**config.mk**
```make
export PLATFORM = asap7
export DESIGN_NAME = mem_port_arbiter
export DESIGN_NICKNAME = d
export VERILOG_FILES = /design/src/rtl/riscv_mem_pkg.sv /design/src/rtl/mem_port_arbiter_fetch_buffer.sv /design/src/rtl/mem_port_arbiter.sv
export SDC_FILE = /design/constraint.sdc
export NUM_CORES = 1
export LEC_CHECK = 0
export BUFFER_PORTS_ARGS = -buffer_cell BUFx2_ASAP7_75t_R
export CAP_MARGIN = 25
export CORE_MARGIN = 1.5
export CORE_UTILIZATION = 59
export CORNER = TC
export DETAILED_ROUTE_END_ITERATION = 12
export GPL_TIMING_DRIVEN = 0
export PLACE_DENSITY = 0.9
export SLEW_MARGIN = 20
export SYNTH_ARGS = -nofsm -noshare
export SYNTH_HDL_FRONTEND = slang
export SYNTH_SLANG_ARGS = --single-unit
```
**constraint.sdc**
```tcl
# times in ps, capacitances in fF
create_clock -name clk -period 766 [get_ports clk]
set_input_delay 153.2 -clock clk [delete_from_list [all_inputs] [get_ports clk]]
set_output_delay 153.2 -clock clk [all_outputs]
set_load 2 [all_outputs]
```
**src/rtl/riscv_mem_pkg.sv**
```systemverilog
// Shared types for the unified memory port: arbiter states and ResultSrc encodings.
package riscv_mem_pkg;

  typedef enum logic [1:0] {
    IDLE  = 2'b00,
    DATA  = 2'b01,
    FETCH = 2'b10
  } arb_state_t;

  localparam logic [1:0] RESULT_ALU = 2'b00;
  localparam logic [1:0] RESULT_MEM = 2'b01;
  localparam logic [1:0] RESULT_PC4 = 2'b10;

  function automatic logic is_data_access(input logic mem_write, input logic [1:0] result_src);
    return mem_write | (result_src == RESULT_MEM);
  endfunction

endpackage

```
**src/rtl/mem_port_arbiter_fetch_buffer.sv**
```systemverilog
// One-entry fetch buffer: keeps the last fetched word and its address so a frozen front end can re-read it.
module fetch_buffer
  import riscv_mem_pkg::*;
#(
  parameter int word_width = 32
) (
  input  logic                  clk,
  input  logic                  rst_n,
  input  logic                  fill_en,
  input  logic [word_width-1:0] fill_tag,
  input  logic [word_width-1:0] fill_data,
  input  logic [word_width-1:0] lookup_addr,
  output logic                  hit,
  output logic [word_width-1:0] buf_data
);

  logic                  valid_r;
  logic [word_width-1:0] tag_r;
  logic [word_width-1:0] data_r;

  // Capture the completed fetch word together with its address tag.
  always_ff @(posedge clk or negedge rst_n) begin
    if (!rst_n) begin
      valid_r <= 1'b0;
      tag_r   <= {word_width{1'b0}};
      data_r  <= {word_width{1'b0}};
    end else if (fill_en) begin
      valid_r <= 1'b1;
      tag_r   <= fill_tag;
      data_r  <= fill_data;
    end
  end

  assign hit      = valid_r && (tag_r == lookup_addr);
  assign buf_data = data_r;

endmodule

```
**src/rtl/mem_port_arbiter.sv**
```systemverilog
// Arbitrates the single memory port between instruction fetch and M-stage loads/stores, with pipeline stalls.
// Build option: define MEM_ARB_TIMEOUT_EN to enable the ack watchdog and the sticky bus_error flag.
module mem_port_arbiter
  import riscv_mem_pkg::*;
#(
  parameter int word_width     = 32,
  parameter int TIMEOUT_CYCLES = 255
) (
  input  logic                  clk,
  input  logic                  rst_n,
  input  logic                  if_req,
  input  logic [word_width-1:0] if_addr,
  output logic [word_width-1:0] if_rdata,
  input  logic                  MemWriteM,
  input  logic [1:0]            ResultSrcM,
  input  logic [word_width-1:0] ALUResultM,
  input  logic [word_width-1:0] WriteDataM,
  output logic [word_width-1:0] ReadDataM,
  output logic                  stall_fetch,
  output logic                  stall_mem,
  output logic                  mem_req,
  output logic                  mem_we,
  output logic [word_width-1:0] mem_addr,
  output logic [word_width-1:0] mem_wdata,
  input  logic                  mem_ack,
  input  logic [word_width-1:0] mem_rdata,
  output logic                  bus_error
);

  arb_state_t            state_r, state_nx_s;
  logic                  mem_req_r, mem_req_nx_s;
  logic                  mem_we_r, mem_we_nx_s;
  logic [word_width-1:0] mem_addr_r, mem_addr_nx_s;
  logic [word_width-1:0] mem_wdata_r, mem_wdata_nx_s;
  logic [word_width-1:0] load_r, buf_data_s, rdata_s;
  logic                  pending_s, hit_s, ack_s, timeout_s, done_s;
  logic                  fetch_done_s, data_done_s;

  assign pending_s    = is_data_access(MemWriteM, ResultSrcM);
  assign ack_s        = mem_ack & mem_req_r;
  assign done_s       = ack_s | timeout_s;
  assign rdata_s      = timeout_s ? {word_width{1'b0}} : mem_rdata;
  assign fetch_done_s = (state_r == FETCH) && done_s;
  assign data_done_s  = (state_r == DATA) && done_s;

`ifdef MEM_ARB_TIMEOUT_EN
  localparam int TMO_W = $clog2(TIMEOUT_CYCLES + 1);
  localparam logic [TMO_W-1:0] TMO_LAST = TMO_W'(TIMEOUT_CYCLES - 1);

  logic [TMO_W-1:0] tmo_cnt_r;
  logic             bus_error_r;

  assign timeout_s = mem_req_r & ~ack_s & (tmo_cnt_r == TMO_LAST);

  // Count unacknowledged cycles of the transaction currently on the port.
  always_ff @(posedge clk or negedge rst_n) begin
    if (!rst_n) begin
      tmo_cnt_r <= {TMO_W{1'b0}};
    end else if (!mem_req_r || done_s) begin
      tmo_cnt_r <= {TMO_W{1'b0}};
    end else begin
      tmo_cnt_r <= tmo_cnt_r + TMO_W'(1);
    end
  end

  // Sticky error flag, cleared only by reset.
  always_ff @(posedge clk or negedge rst_n) begin
    if (!rst_n) begin
      bus_error_r <= 1'b0;
    end else if (timeout_s) begin
      bus_error_r <= 1'b1;
    end
  end

  assign bus_error = bus_error_r;
`else
  // Watchdog compiled out: a transaction waits for its ack indefinitely.
  assign timeout_s = (TIMEOUT_CYCLES < 0);
  assign bus_error = 1'b0;
`endif

  fetch_buffer #(.word_width(word_width)) u_fetch_buffer (
    .clk         (clk),
    .rst_n       (rst_n),
    .fill_en     (fetch_done_s),
    .fill_tag    (mem_addr_r),
    .fill_data   (rdata_s),
    .lookup_addr (if_addr),
    .hit         (hit_s),
    .buf_data    (buf_data_s)
  );

  // Next-state and next port request; data accesses win over fetches.
  always_comb begin
    state_nx_s     = state_r;
    mem_req_nx_s   = mem_req_r;
    mem_we_nx_s    = mem_we_r;
    mem_addr_nx_s  = mem_addr_r;
    mem_wdata_nx_s = mem_wdata_r;
    case (state_r)
      IDLE: begin
        if (pending_s) begin
          state_nx_s     = DATA;
          mem_req_nx_s   = 1'b1;
          mem_we_nx_s    = MemWriteM;
          mem_addr_nx_s  = ALUResultM;
          mem_wdata_nx_s = WriteDataM;
        end else if (if_req && !hit_s) begin
          state_nx_s     = FETCH;
          mem_req_nx_s   = 1'b1;
          mem_we_nx_s    = 1'b0;
          mem_addr_nx_s  = if_addr;
          mem_wdata_nx_s = {word_width{1'b0}};
        end else begin
          state_nx_s = IDLE;
        end
      end
      FETCH: begin
        // A waiting data access takes the port straight away, keeping mem_req high.
        if (ack_s && pending_s) begin
          state_nx_s     = DATA;
          mem_req_nx_s   = 1'b1;
          mem_we_nx_s    = MemWriteM;
          mem_addr_nx_s  = ALUResultM;
          mem_wdata_nx_s = WriteDataM;
        end else if (done_s) begin
          state_nx_s   = IDLE;
          mem_req_nx_s = 1'b0;
        end else begin
          state_nx_s = FETCH;
        end
      end
      DATA: begin
        if (done_s) begin
          state_nx_s   = IDLE;
          mem_req_nx_s = 1'b0;
        end else begin
          state_nx_s = DATA;
        end
      end
      default: begin
        state_nx_s   = IDLE;
        mem_req_nx_s = 1'b0;
      end
    endcase
  end

  // State and registered memory request fields.
  always_ff @(posedge clk or negedge rst_n) begin
    if (!rst_n) begin
      state_r     <= IDLE;
      mem_req_r   <= 1'b0;
      mem_we_r    <= 1'b0;
      mem_addr_r  <= {word_width{1'b0}};
      mem_wdata_r <= {word_width{1'b0}};
    end else begin
      state_r     <= state_nx_s;
      mem_req_r   <= mem_req_nx_s;
      mem_we_r    <= mem_we_nx_s;
      mem_addr_r  <= mem_addr_nx_s;
      mem_wdata_r <= mem_wdata_nx_s;
    end
  end

  // Hold the last load result for the M stage once the port moves on.
  always_ff @(posedge clk or negedge rst_n) begin
    if (!rst_n) begin
      load_r <= {word_width{1'b0}};
    end else if (data_done_s && !mem_we_r) begin
      load_r <= rdata_s;
    end
  end

  assign mem_req   = mem_req_r;
  assign mem_we    = mem_we_r;
  assign mem_addr  = mem_addr_r;
  assign mem_wdata = mem_wdata_r;

  assign if_rdata  = fetch_done_s ? rdata_s : buf_data_s;
  assign ReadDataM = data_done_s ? rdata_s : load_r;
  assign stall_mem = pending_s && !data_done_s;
  // A completing fetch only releases F when it is for the address F is asking for now.
  assign stall_fetch = if_req && !hit_s && !(fetch_done_s && (mem_addr_r == if_addr));

endmodule
```
Word-level counts from Yosys, hierarchy flattened
Cells that the tools add are included.
{"block": "totals", "reg_bits": 165, "in_bits": 135, "output_inout_bits": 133, "wordCells": 59}
{"block": "classes", "muxes": 25, "n_reduce_logical": 16, "bitwise_logic": 2, "eq_ne": 7}
{"cell": "32-bit 2-to-1 mux", "n": 8}
{"cell": "32-bit one-hot mux with 2 select lines", "n": 2}
{"cell": "32-bit == test", "n": 2}
{"cell": "1-bit logical AND", "n": 9}
{"cell": "1-bit 2-to-1 mux", "n": 8}
{"cell": "2-bit 2-to-1 mux", "n": 4}
{"cell": "2-bit one-hot mux with 3 select lines", "n": 1}
{"cell": "2-bit by 1-bit == test with 1-bit output, second input constant", "n": 2}
{"cell": "1-bit zero test", "n": 4}
{"cell": "3-bit inequality test, second input constant", "n": 1}
{"cell": "1-bit one-hot mux with 3 select lines", "n": 1}
{"cell": "3-bit AND reduction", "n": 1}
{"cell": "2-bit == test, second input constant", "n": 1}
{"cell": "2-bit zero test", "n": 1}
{"cell": "2-bit by 1-bit inequality test with 1-bit output, second input constant", "n": 1}
{"cell": "1-bit one-hot mux with 2 select lines", "n": 1}
{"cell": "2-bit nonzero test", "n": 1}
{"cell": "1-bit bitwise AND", "n": 1}
{"cell": "1-bit OR", "n": 1}

Depth between registers and ports, before layout
Gate-level depths: netlist (run 1).
{"block": "depth", "depth_word": 7, "ltp_mapped": 8, "ltp_nobuf": 6}

Hierarchy
A second synthesis (run 1) with hierarchy kept.
{"block": "hier_totals", "cells_unflattened": 977, "area_unflattened_um2": 135.609}
{"module": "mem_port_arbiter", "cells_per_inst": 679, "instances": 1, "area_each_um2": 90.411, "seq_area_each_um2": 37.908}
{"module": "fetch_buffer", "cells_per_inst": 298, "instances": 1, "area_each_um2": 45.198, "seq_area_each_um2": 24.640}

Worst setup path after synthesis (run 1)
No wires, ideal clock.
{"block": "synth_path", "kind": "input to output", "start": "input port if_addr[26]", "end": "output port stall_fetch", "setup_slack_ps": 263.5, "path_stages": 6, "required_ps": 612.8, "path_buffers": 0, "t_arrival_ps": 349.3, "path_cell_list": "XNOR2x2 > OR4x1 > OR5x1 > OR4x1 > OR4x1 > AND3x1"}
{"block": "synth_between", "elab_chain_cells": 5, "elab_cells_between_ends": 8, "cone_classes": "eq/ne: 2; reduce/logical: 6"}
{"element": "from (decl)", "line_no": "mem_port_arbiter.sv:12", "rtl": "input logic [word_width-1:0] if_addr,"}
{"element": "32-bit == test", "line_no": "mem_port_arbiter_fetch_buffer.sv:34", "rtl": "assign hit = valid_r && (tag_r == lookup_addr);"}
{"element": "1-bit logical AND", "line_no": "mem_port_arbiter_fetch_buffer.sv:34"}
{"element": "1-bit zero test", "line_no": "mem_port_arbiter.sv:183", "rtl": "assign stall_fetch = if_req && !hit_s && !(fetch_done_s && (mem_addr_r == if_addr));"}
{"element": "1-bit logical AND", "line_no": "mem_port_arbiter.sv:183"}
{"element": "1-bit logical AND (*)", "line_no": "mem_port_arbiter.sv:183"}
{"element": "to (decl)", "line_no": "mem_port_arbiter.sv:19", "rtl": "output logic stall_fetch,"}
Every way passes the cells marked *; elsewhere a longest branch is shown, timed or not.

Worst setup path in the final report (run 1)
Same ends and word-level chain as after synthesis.

==> metrics.txt, run 1 <==
status finished, final reports clean; post-synth top area share 47.79%; Pleak 114.5 nW; CORE AREA 216.5 µm²; First-pass DRT Iterations 6; DRC violations left 0; M4 routed WL 557 µm; total wire length 3.550 mm; Crit-path slowest cell OR5x1; first-pass GRT wire length 5.338 mm; cell with the most instances on the worst path OR4x1; Pins Over Slew Limit 0; clk_skew 7.621 ps; Final ANT Viol Nets 0; CP cell instances BUFx2 > XNOR2x2 > OR4x1 > OR5x1 > OR4x1 > OR4x1 > AND3x1 > BUFx2; num rows 54; die area 320.2 µm²; RSZ-0062 raised after global routing no; Synth cell types 36; DP Wirelength 2.751 mm; crit path buf inv count 2; drt via density 7.527; Reg power frac 35.9%; Min-Delay Path Class in2async; CP required 613 ps; M3 WL post-DR 1.715 mm; Worst-Margin Slew 110.3 ps; Comb pwr share 48.3%; Crit Path Max Fanout 4; Initial DRC Count 172; Synth area leader DFFASRHQNx1; Final setup viols 0; # hold bufs at CTS 0; worst-case clock buffer depth 2; Worst setup SP type input pin; VDD IR max 2.829 mV; Final Hold Slack 62.93 ps; port bufs 266; largest net degree at the start of global routing 69; critical path type in2out; Max Cap Viol 0; GRT Total Usage 13.08%; Main synth FF type DFFASRHQNx1; fill count 1,110; via count 10,650; routability cong. 0.5976; fraction of layout cells with a size suffix above 1 41.93%; Starting Density 60.45%; Sw Pwr 0.5208 mW; WL M2 1.061 mm; cts repair resizes 0; Area contributors post-synth DFFASRHQNx1, AOI221x1, OA21x2; Arr. time, crit path 413 ps; area of the mapped netlist 130.9 µm²; CTS H-tree depth 4; final hold violation count 0; I/O Pins 268; Top delay family on crit path simple AND/OR/NAND/NOR gates; setup_tns 0 ps; Synth Warn # 1; clock network power share 15.8%; DIE HEIGHT 17.89 µm; synthesis-stage register bit count 165; worst skew pair latency 87 ps; Post-synth ARST share 100.0%; Post CTS Setup Buffer Count 0; register area share after synthesis 47.79%; synthesized instance count 843; internal power 0.8627 mW; global route overflow 0; clock root cell BUFx4; CTS clock-pin slew for the worst setup and hold paths 17 ps; final core occ 77.04%; CTS Sinks 165; ANT cells 0; CP endpoint kind output pin; DR WL/cell 2.509 µm; Area Overhead vs Synth 27.45%; CTS buffer count 17; Period Utilization, post-route 73.89%; PD cells 8294 mW/mm²; Chip Width 17.89 µm; TritonCTS clock tree done; Layout Nets 1,429; worst rel slew slack 65.52%; Net Sw Frac 37.64%; crit path time final 566.0 ps; fmax 1767 MHz; vias in the first global route 9,633; Avg Cell Area, Syn 0.1553 µm²; CP max stage delay 43 ps
[routing by layer]
| layer | vias to the layer above | global-route usage [%] |
|---|---|---|
| M5 | 2 | 4.477 |
| M4 | 194 | 5.157 |
| M7 | - | 0 |
| M3 | 1090 | 26.17 |
| M2 | 5673 | 28.52 |
| M1 | 3689 | - |
| M6 | 2 | 0 |
[area by class of cell]
class | instances | area (µm²) | area share [%]
Sequential cell | 165 | 62.55 | 37.50
Multi-Input combinational cell | 539 | 60.23 | 36.11
Timing Repair Buffer | 268 | 20.34 | 12.19
Tie cell | 166 | 7.261 | 4.353
Buffer | 62 | 4.739 | 2.841
Clock buffer | 23 | 4.243 | 2.543
Inverter | 75 | 3.281 | 1.967
Tap cell | 108 | 3.149 | 1.888
Clock inverter | 9 | 1.021 | 0.6118
[cells in the mapped netlist, types with 33 or more instances]
library cell	count
AND2x2	39
AO21x1	72
AO32x1	39
AOI21x1	33
AOI221x1	33
BUFx2	59
DFFASRHQNx1	165
INVx1	75
NAND2x1	70
NOR2x1	68
OA21x2	63
XNOR2x2	35
[registers in the layout (all words and copies together) (netlist names), 2 cells and up]
signal                   cells
load_r                      32
u_fetch_buffer.buf_data     32
u_fetch_buffer.tag_r        32
mem_wdata                   32
mem_addr                    32
state_r                      2
[power by group through the flow]
stage | combinational, mW | sequential [mW] | clock [mW]
after detailed placement | 0.666 | 0.501 | 0
after floorplan | 0.478 | 0.489 | 0
after CTS | 0.669 | 0.496 | 0.218
after global routing | 0.698 | 0.502 | 0.226
final | 0.668 | 0.497 | 0.218
after global placement | 0.655 | 0.499 | 0
[final timing paths]
kind | start | to | slack (ps) | depth (start not counted)
hold / removal | rst_n | u_fetch_buffer.buf_data[20] | 63 | 1
setup / recovery | if_addr[26] | stall_fetch | 200 | 8
setup reg to reg | u_fetch_buffer.tag_r[16] | mem_wdata[25] | 401 | 7
min in group clk | u_fetch_buffer.buf_data[6] | u_fetch_buffer.buf_data[6] | 66 | 2
max in group asynchronous | rst_n | mem_addr[11] | 596 | 2
hold reg to reg | u_fetch_buffer.buf_data[6] | u_fetch_buffer.buf_data[6] | 66 | 2
[cells by family after synthesis]
logic type / count (synthesis) / synth area share [%]
AOI/OAI and AO/OA: 288 / 26.17
and+or+nand+nor: 205 / 14.20
DFF: 165 / 47.79
buffers and inverters: 137 / 6.127
xor gates and xnor gates: 46 / 5.648
other: 2 / 0.06684
[through the flow]
step	power (mW)	instance area, µm²	setup WS [ps]	instances
final	1.384	166.8	200.0	1415
after global routing	1.426	166.8	185.7	1415
after CTS	1.383	166.8	200.6	1415
after detailed placement	1.167	161.5	202.6	1383
after global placement	1.155	160.6	203.8	1381
after floorplan	0.9665	138.1	263.5	1007
[cells in the final DEF, fill, tap and decap left out, types with 3 or more instances in the layout]
cell           n
AND2x2        39
AND3x1         4
AND4x1         3
AO21x1        72
AO221x1        3
AO32x1        39
AO32x2        26
AOI21x1       33
AOI221x1      33
BUFx10        17
BUFx2        326
BUFx6f         4
BUFx8          3
DFFASRHQNx1  165
INVx1         75
INVx4          5
NAND2x1       70
NOR2x1        68
OA211x2        5
OA21x2        63
OAI21x1        3
OAI22x1        4
OR2x2          3
OR4x1          9
TIEHIx1      165
XNOR2x2       35
XOR2x2        10
(Power assumes the default switching activity.)
==> inputs of run 2 (changes only) <==
- CORE_UTILIZATION: 59 -> 49
- PLACE_DENSITY: 0.9 -> 0.8
- clock period: 766 -> 460 ps (I/O delays scaled with it)
==> run 2 against run 1 <==
The run now ends with negative setup slack unresolved. Routed wire length increased by 2.9%. Clock-buffer cell count decreased by 3. Die area increased by 17%. Core utilization decreased by 13 points. Power increased by 69%. Clock skew decreased by 1.1 ps. Critical path type is now reg2out. Critical endpoint unchanged.
==> metrics.txt, run 2 (synthesis results as in run 1) <==
CP required 368 ps (-245 ps); leading cell type in the layout, fill and taps excluded BUFx2; Worst setup SP type register; DIE HEIGHT 19.34 µm (+8.1%); CTS Sinks 165 (unchanged); R2R Path Start u_fetch_buffer.tag_r[28]; drt via density 7.283 (-3.2%); final core occ 64.18% (-13 points); die area 374.2 µm² (+17%); DRC violations left 0 (unchanged); Crit Path Max Fanout 2 (-2); clock root cell BUFx4; Crit-path slowest cell DFFASRHQNx1; internal power 1.450 mW (+68%); failing checks negative setup slack; largest net degree at the start of global routing 68 (-1.4%); critical path type reg2out; fin area 169.6 µm² (+1.6%); Chip Width 19.34 µm (+8.1%); Initial DRC Count 257 (+49%); TritonCTS clock tree done; num rows 60 (+11%); Pleak 117.6 nW (+2.6%); Placed Instance Area 161.9 µm² (+0.22%); CP max stage delay 63 ps (+20 ps); total wire length 3.652 mm (+2.9%); Period Utilization, post-route 103.2%; clk_skew 6.482 ps (-1.139 ps); CP endpoint kind output pin; Setup WS post-layout -14.79 ps (-214.8 ps); Area Overhead vs Synth 29.54%; crit path buf inv count 1 (-1); Starting Density 49.54% (-11 points); status complete, but fails checks; CORE AREA 264.2 µm² (+22%); Final ANT Viol Nets 0 (unchanged); routability cong. 0.5798 (-3.0%); fmax 2106 MHz; setup_tns -14.79 ps (-14.79 ps); worst-case clock buffer depth 2 (unchanged); vias in the first global route 9,564 (-0.72%); final total power 2.339 mW (+69%); Worst Setup Slack post-DPL 15.87 ps (-186.7 ps); First-pass DRT Iterations 5 (-1); Arr. time, crit path 383 ps (-30 ps); port bufs 266 (unchanged); DR WL/cell 2.540 µm (+1.2%); Net Sw Frac 37.98% (+0.34 points); final hold violation count 0 (unchanged); fill count 1,413 (+27%); CTS H-tree depth 4 (unchanged); critical path depth 7 (-1); global route overflow 0 (unchanged); Top delay family on crit path simple AND/OR/NAND/NOR gates; Final setup viols 1 (+1); VDD IR max 5.574 mV (+97%); first-pass GRT wire length 5.417 mm (+1.5%); GRT Total Usage 11.58% (-1.5 points); I/O Pins 268 (unchanged); PD cells 13,790 mW/mm² (+66%); worst skew pair latency 86 ps (about the same); CP startpoint mem_addr[13]; Worst-Margin Slew 109.5 ps (-0.8730 ps); worst rel slew slack 65.79% (+0.27 points); ANT cells 0 (unchanged); fraction of layout cells with a size suffix above 1 42.56% (+0.64 points); via count 10,470 (-1.7%); cell with the most instances on the worst path OR4x1; CTS buffer count 17 (unchanged); Final Hold Slack 20.79 ps (-42.14 ps); Layout Nets 1,440 (+0.77%); clock network power share 16.1% (+0.3 points); Max Cap Viol 0 (unchanged); CTS clock-pin slew for the worst setup and hold paths 17 ps (about the same); Min-Delay Path Class in2async; Sw Pwr 0.8882 mW (+71%); Comb pwr share 48.9% (+0.6 points); CP cell instances XNOR2x2 > OR4x1 > OR5x1 > OR4x1 > OR4x1 > AND3x1 > BUFx3; DP Wirelength 2.828 mm (+2.8%); Pins Over Slew Limit 0 (unchanged); Post-Layout Cell Count 1,438 (+1.6%); Reg power frac 35.0% (-0.9 points); highest-count cells in the layout ignoring fill and taps BUFx2, DFFASRHQNx1, TIEHIx1; Placed Cells 1,395 (+0.87%); R2R depth 7 (unchanged); RSZ-0062 raised after global routing yes; crit path time final 474.8 ps
==> run 2: cell types whose count changed in the layout (fill, tap and decap cells not counted), sizes merged <==
cell     delta
CKINVDC     +4
INV         -1
BUF         +8
==> run 2: repair_timing <==
item	4_1_cts	5_1_grt
cloned	0	0
hold buffers	0	1
setup endpoints to repair	55	55
pin swaps	6	3
endpoints found under the hold margin	0	2
setup buffers	10	0
gates resized for setup	12	12
==> run 2: power by group through the flow <==
stage / sequential, mW / combinational, mW / clock [mW]
floorplan: 0.814 / 0.796 / 0
global placement: 0.832 / 1.10 / 0
detailed placement: 0.834 / 1.11 / 0
CTS: 0.817 / 1.14 / 0.380
global route: 0.826 / 1.20 / 0.394
finish: 0.818 / 1.14 / 0.377
==> run 2: final cells by class <==
type	instances	area [µm²]	share of cell area, %
repair buffers	279	21.30	12.56
tie cells	166	7.261	4.282
inverters	75	3.310	1.952
flip-flops and latches	165	62.55	36.89
multi-input cells	539	60.23	35.52
well taps	120	3.499	2.064
plain buffers	62	5.190	3.061
clock inverters	12	2.289	1.350
clock buffers	20	3.922	2.313
==> run 2: worst paths after layout <==
check                                         endpoint  slack [ps]
min                                       mem_addr[14]          21
min in group clk                         mem_wdata[21]          29
max in group asynchronous  u_fetch_buffer.buf_data[31]         312
max                                        stall_fetch         -15
max reg2reg                               mem_wdata[4]          95
min reg2reg                 u_fetch_buffer.buf_data[0]          67
==> run 2: routing by layer <==
metal / part of all wire, % / global-route usage, % / wire length (µm) / vias to the layer above
M6: 0 / 0 / 0 / 0
M4: 13 / 4.147 / 490 / 176
M5: 6.2 / 4.443 / 228 / 0
M2: 33 / 25.71 / 1210 / 5688
M1: - / - / - / 3711
M3: 47 / 22.77 / 1722 / 898
M7: 0 / 0 / 0 / -
==> inputs of run 3 (changes only) <==
- PLACE_DENSITY: 0.8 -> 0.78
==> run 3 against run 2 <==
The run still ends with negative setup slack unresolved. Routed wire length fell by 1.3%. Fmax hardly changed. Clock-buffer cell count is 2 lower. Worst setup slack worse by 0.34 ps. Sequential power about the same. Design area decreased by 0.29%. Clock power shrank 6.6%. Cell count unchanged. Flip-flop and latch count unchanged. Power down 1.0%. Global-route usage down 0.15 points. Register-to-register slack about the same. Critical endpoint unchanged. Highest routed layer unchanged.
==> metrics.txt, run 3 (synthesis results as in run 1) <==
status complete, but fails checks; Final ANT Viol Nets 0 (unchanged); DR WL/cell 2.507 µm (-1.3%); vias in the first global route 9,561 (-0.031%); Placed Cells 1,396 (+0.072%); GRT Total Usage 11.43% (-0.15 points); VDD IR max 6.445 mV (+16%); Final setup viols 1 (unchanged); worst-case clock buffer depth 2 (unchanged); cell with the most instances on the worst path OR4x1; highest-count cells in the layout ignoring fill and taps BUFx2, DFFASRHQNx1, TIEHIx1; CTS H-tree depth 4 (unchanged); I/O Pins 268 (unchanged); Pleak 117.8 nW (+0.21%); fmax 2105 MHz (about the same); clk_skew 6.960 ps (+0.4776 ps); DIE HEIGHT 19.34 µm (unchanged); total wire length 3.605 mm (-1.3%); CP max stage delay 62 ps (about the same); final core occ 63.99% (-0.19 points); CP required 368 ps (about the same); First-pass DRT Iterations 4 (-1); failing checks negative setup slack; Worst setup SP type register; worst rel slew slack 71.89% (+6.1 points); final hold violation count 0 (unchanged); routability cong. 0.5974 (+3.0%); die area 374.2 µm² (unchanged); Final Hold Slack 21.32 ps (+0.5263 ps); RSZ-0062 raised after global routing yes; CTS Sinks 165 (unchanged); crit path time final 475.1 ps (+0.3364 ps); Layout Nets 1,442 (+0.14%); CTS buffer count 17 (unchanged); final total power 2.314 mW (-1.0%); CTS clock-pin slew for the worst setup and hold paths 18 ps (about the same); clock root cell BUFx4; Initial DRC Count 193 (-25%); leading cell type in the layout, fill and taps excluded BUFx2; via count 10,580 (+1.0%); Arr. time, crit path 383 ps (about the same); Area Overhead vs Synth 29.16%; worst skew pair latency 87 ps (about the same); drt via density 7.357 (+1.0%); CORE AREA 264.2 µm² (unchanged); PD cells 13,690 mW/mm² (-0.76%); global route overflow 0 (unchanged); first-pass GRT wire length 5.336 mm (-1.5%); DP Wirelength 2.829 mm (about the same); CP endpoint kind output pin; Worst-Margin Slew 89.96 ps (-19.50 ps); Pins Over Slew Limit 0 (unchanged); Crit-path slowest cell DFFASRHQNx1; Crit Path Max Fanout 2 (unchanged); Min-Delay Path Class in2async; crit path buf inv count 1 (unchanged); DRC violations left 0 (unchanged); TritonCTS clock tree done; Period Utilization, post-route 103.3% (about the same); port bufs 266 (unchanged); ANT cells 0 (unchanged); critical path type reg2out; Starting Density 49.54% (unchanged); Chip Width 19.34 µm (unchanged); Post-Layout Cell Count 1,438 (unchanged); Setup WS post-layout -15.13 ps (-0.3364 ps); fraction of layout cells with a size suffix above 1 42.56% (unchanged); CP cell instances XNOR2x2 > OR4x1 > OR5x1 > OR4x1 > OR4x1 > AND3x1 > BUFx3; Max Cap Viol 0 (unchanged); num rows 60 (unchanged); fill count 1,414 (+0.071%); Top delay family on crit path simple AND/OR/NAND/NOR gates; largest net degree at the start of global routing 48 (-29%)
## run 3: changes by cell type in the layout (fill, tap and decap cells not counted), sizes merged
cell     previous run  this run
CKINVDC             5         2
INV                82        85
## run 3: worst register-to-register path, stage by stage, from the launching register on
cell	delay, ps
DFFASRHQNx1	70
XOR2x1	32
AND5x1	47
AND5x1	49
AND5x2	58
OR2x6	36
BUFx6f	22
AO32x2	30
## run 3: metrics by stage
step | instance area (µm²) | setup slack [ps] | TNS (ps)
after detailed placement | 162.3 | 18.97 | 0
after global routing | 169.1 | -24.84 | -24.84
after floorplan | 138.1 | 79.90 | 0
after global placement | 160.9 | 19.01 | 0
final | 169.1 | -15.13 | -15.13
after CTS | 168.5 | -15.86 | -15.86
## run 3: timing repair
item                       4_1_cts  5_1_grt
setup endpoints to repair       55       49
resized for setup               15        8
hold endpoints to repair         0        1
setup buffers                    8        3
hold buffers                     0        1
pin swaps                        5        4
## run 3: final timing paths
check | start | to | slack, ps | depth (start not counted)
worst max-delay path | mem_addr[13] | stall_fetch | -15 | 7
worst min-delay path | rst_n | mem_addr[14] | 21 | 2
worst max register to register | u_fetch_buffer.tag_r[28] | mem_wdata[23] | 96 | 7
worst min register to register | u_fetch_buffer.buf_data[0] | u_fetch_buffer.buf_data[0] | 67 | 2
max in group asynchronous | rst_n | load_r[17] | 307 | 4
min in group clk | WriteDataM[11] | mem_wdata[11] | 29 | 2
## run 3: where the power goes
group	switching, mW	internal [mW]	leakage [nW]
combinational	0.563	0.581	80.5
sequential	0.139	0.679	30.5
clock	0.178	0.175	6.76
total	0.879	1.43	118
## run 3: area by class of cell
type | count | area, µm² | share of cell area, %
Inverter | 75 | 3.310 | 1.958
Clock inverter | 12 | 1.633 | 0.9659
Tie cell | 166 | 7.261 | 4.295
Buffer | 62 | 5.205 | 3.079
Clock buffer | 18 | 3.543 | 2.096
Multi-Input combinational cell | 539 | 60.23 | 35.63
Tap cell | 120 | 3.499 | 2.070
Sequential cell | 165 | 62.55 | 37.00
Timing Repair Buffer | 281 | 21.83 | 12.91
## run 3: metal layers
| metal | track usage, % | part of all wire (%) | wire [µm] | vias up |
|---|---|---|---|---|
| M1 | - | - | - | 3714 |
| M2 | 25.40 | 32 | 1160 | 5761 |
| M3 | 22.72 | 48 | 1726 | 924 |
| M4 | 4.357 | 14 | 518 | 180 |
| M5 | 3.784 | 5.5 | 199 | 0 |
| M6 | 0 | 0 | 0 | 0 |
| M7 | 0 | 0 | 0 | - |
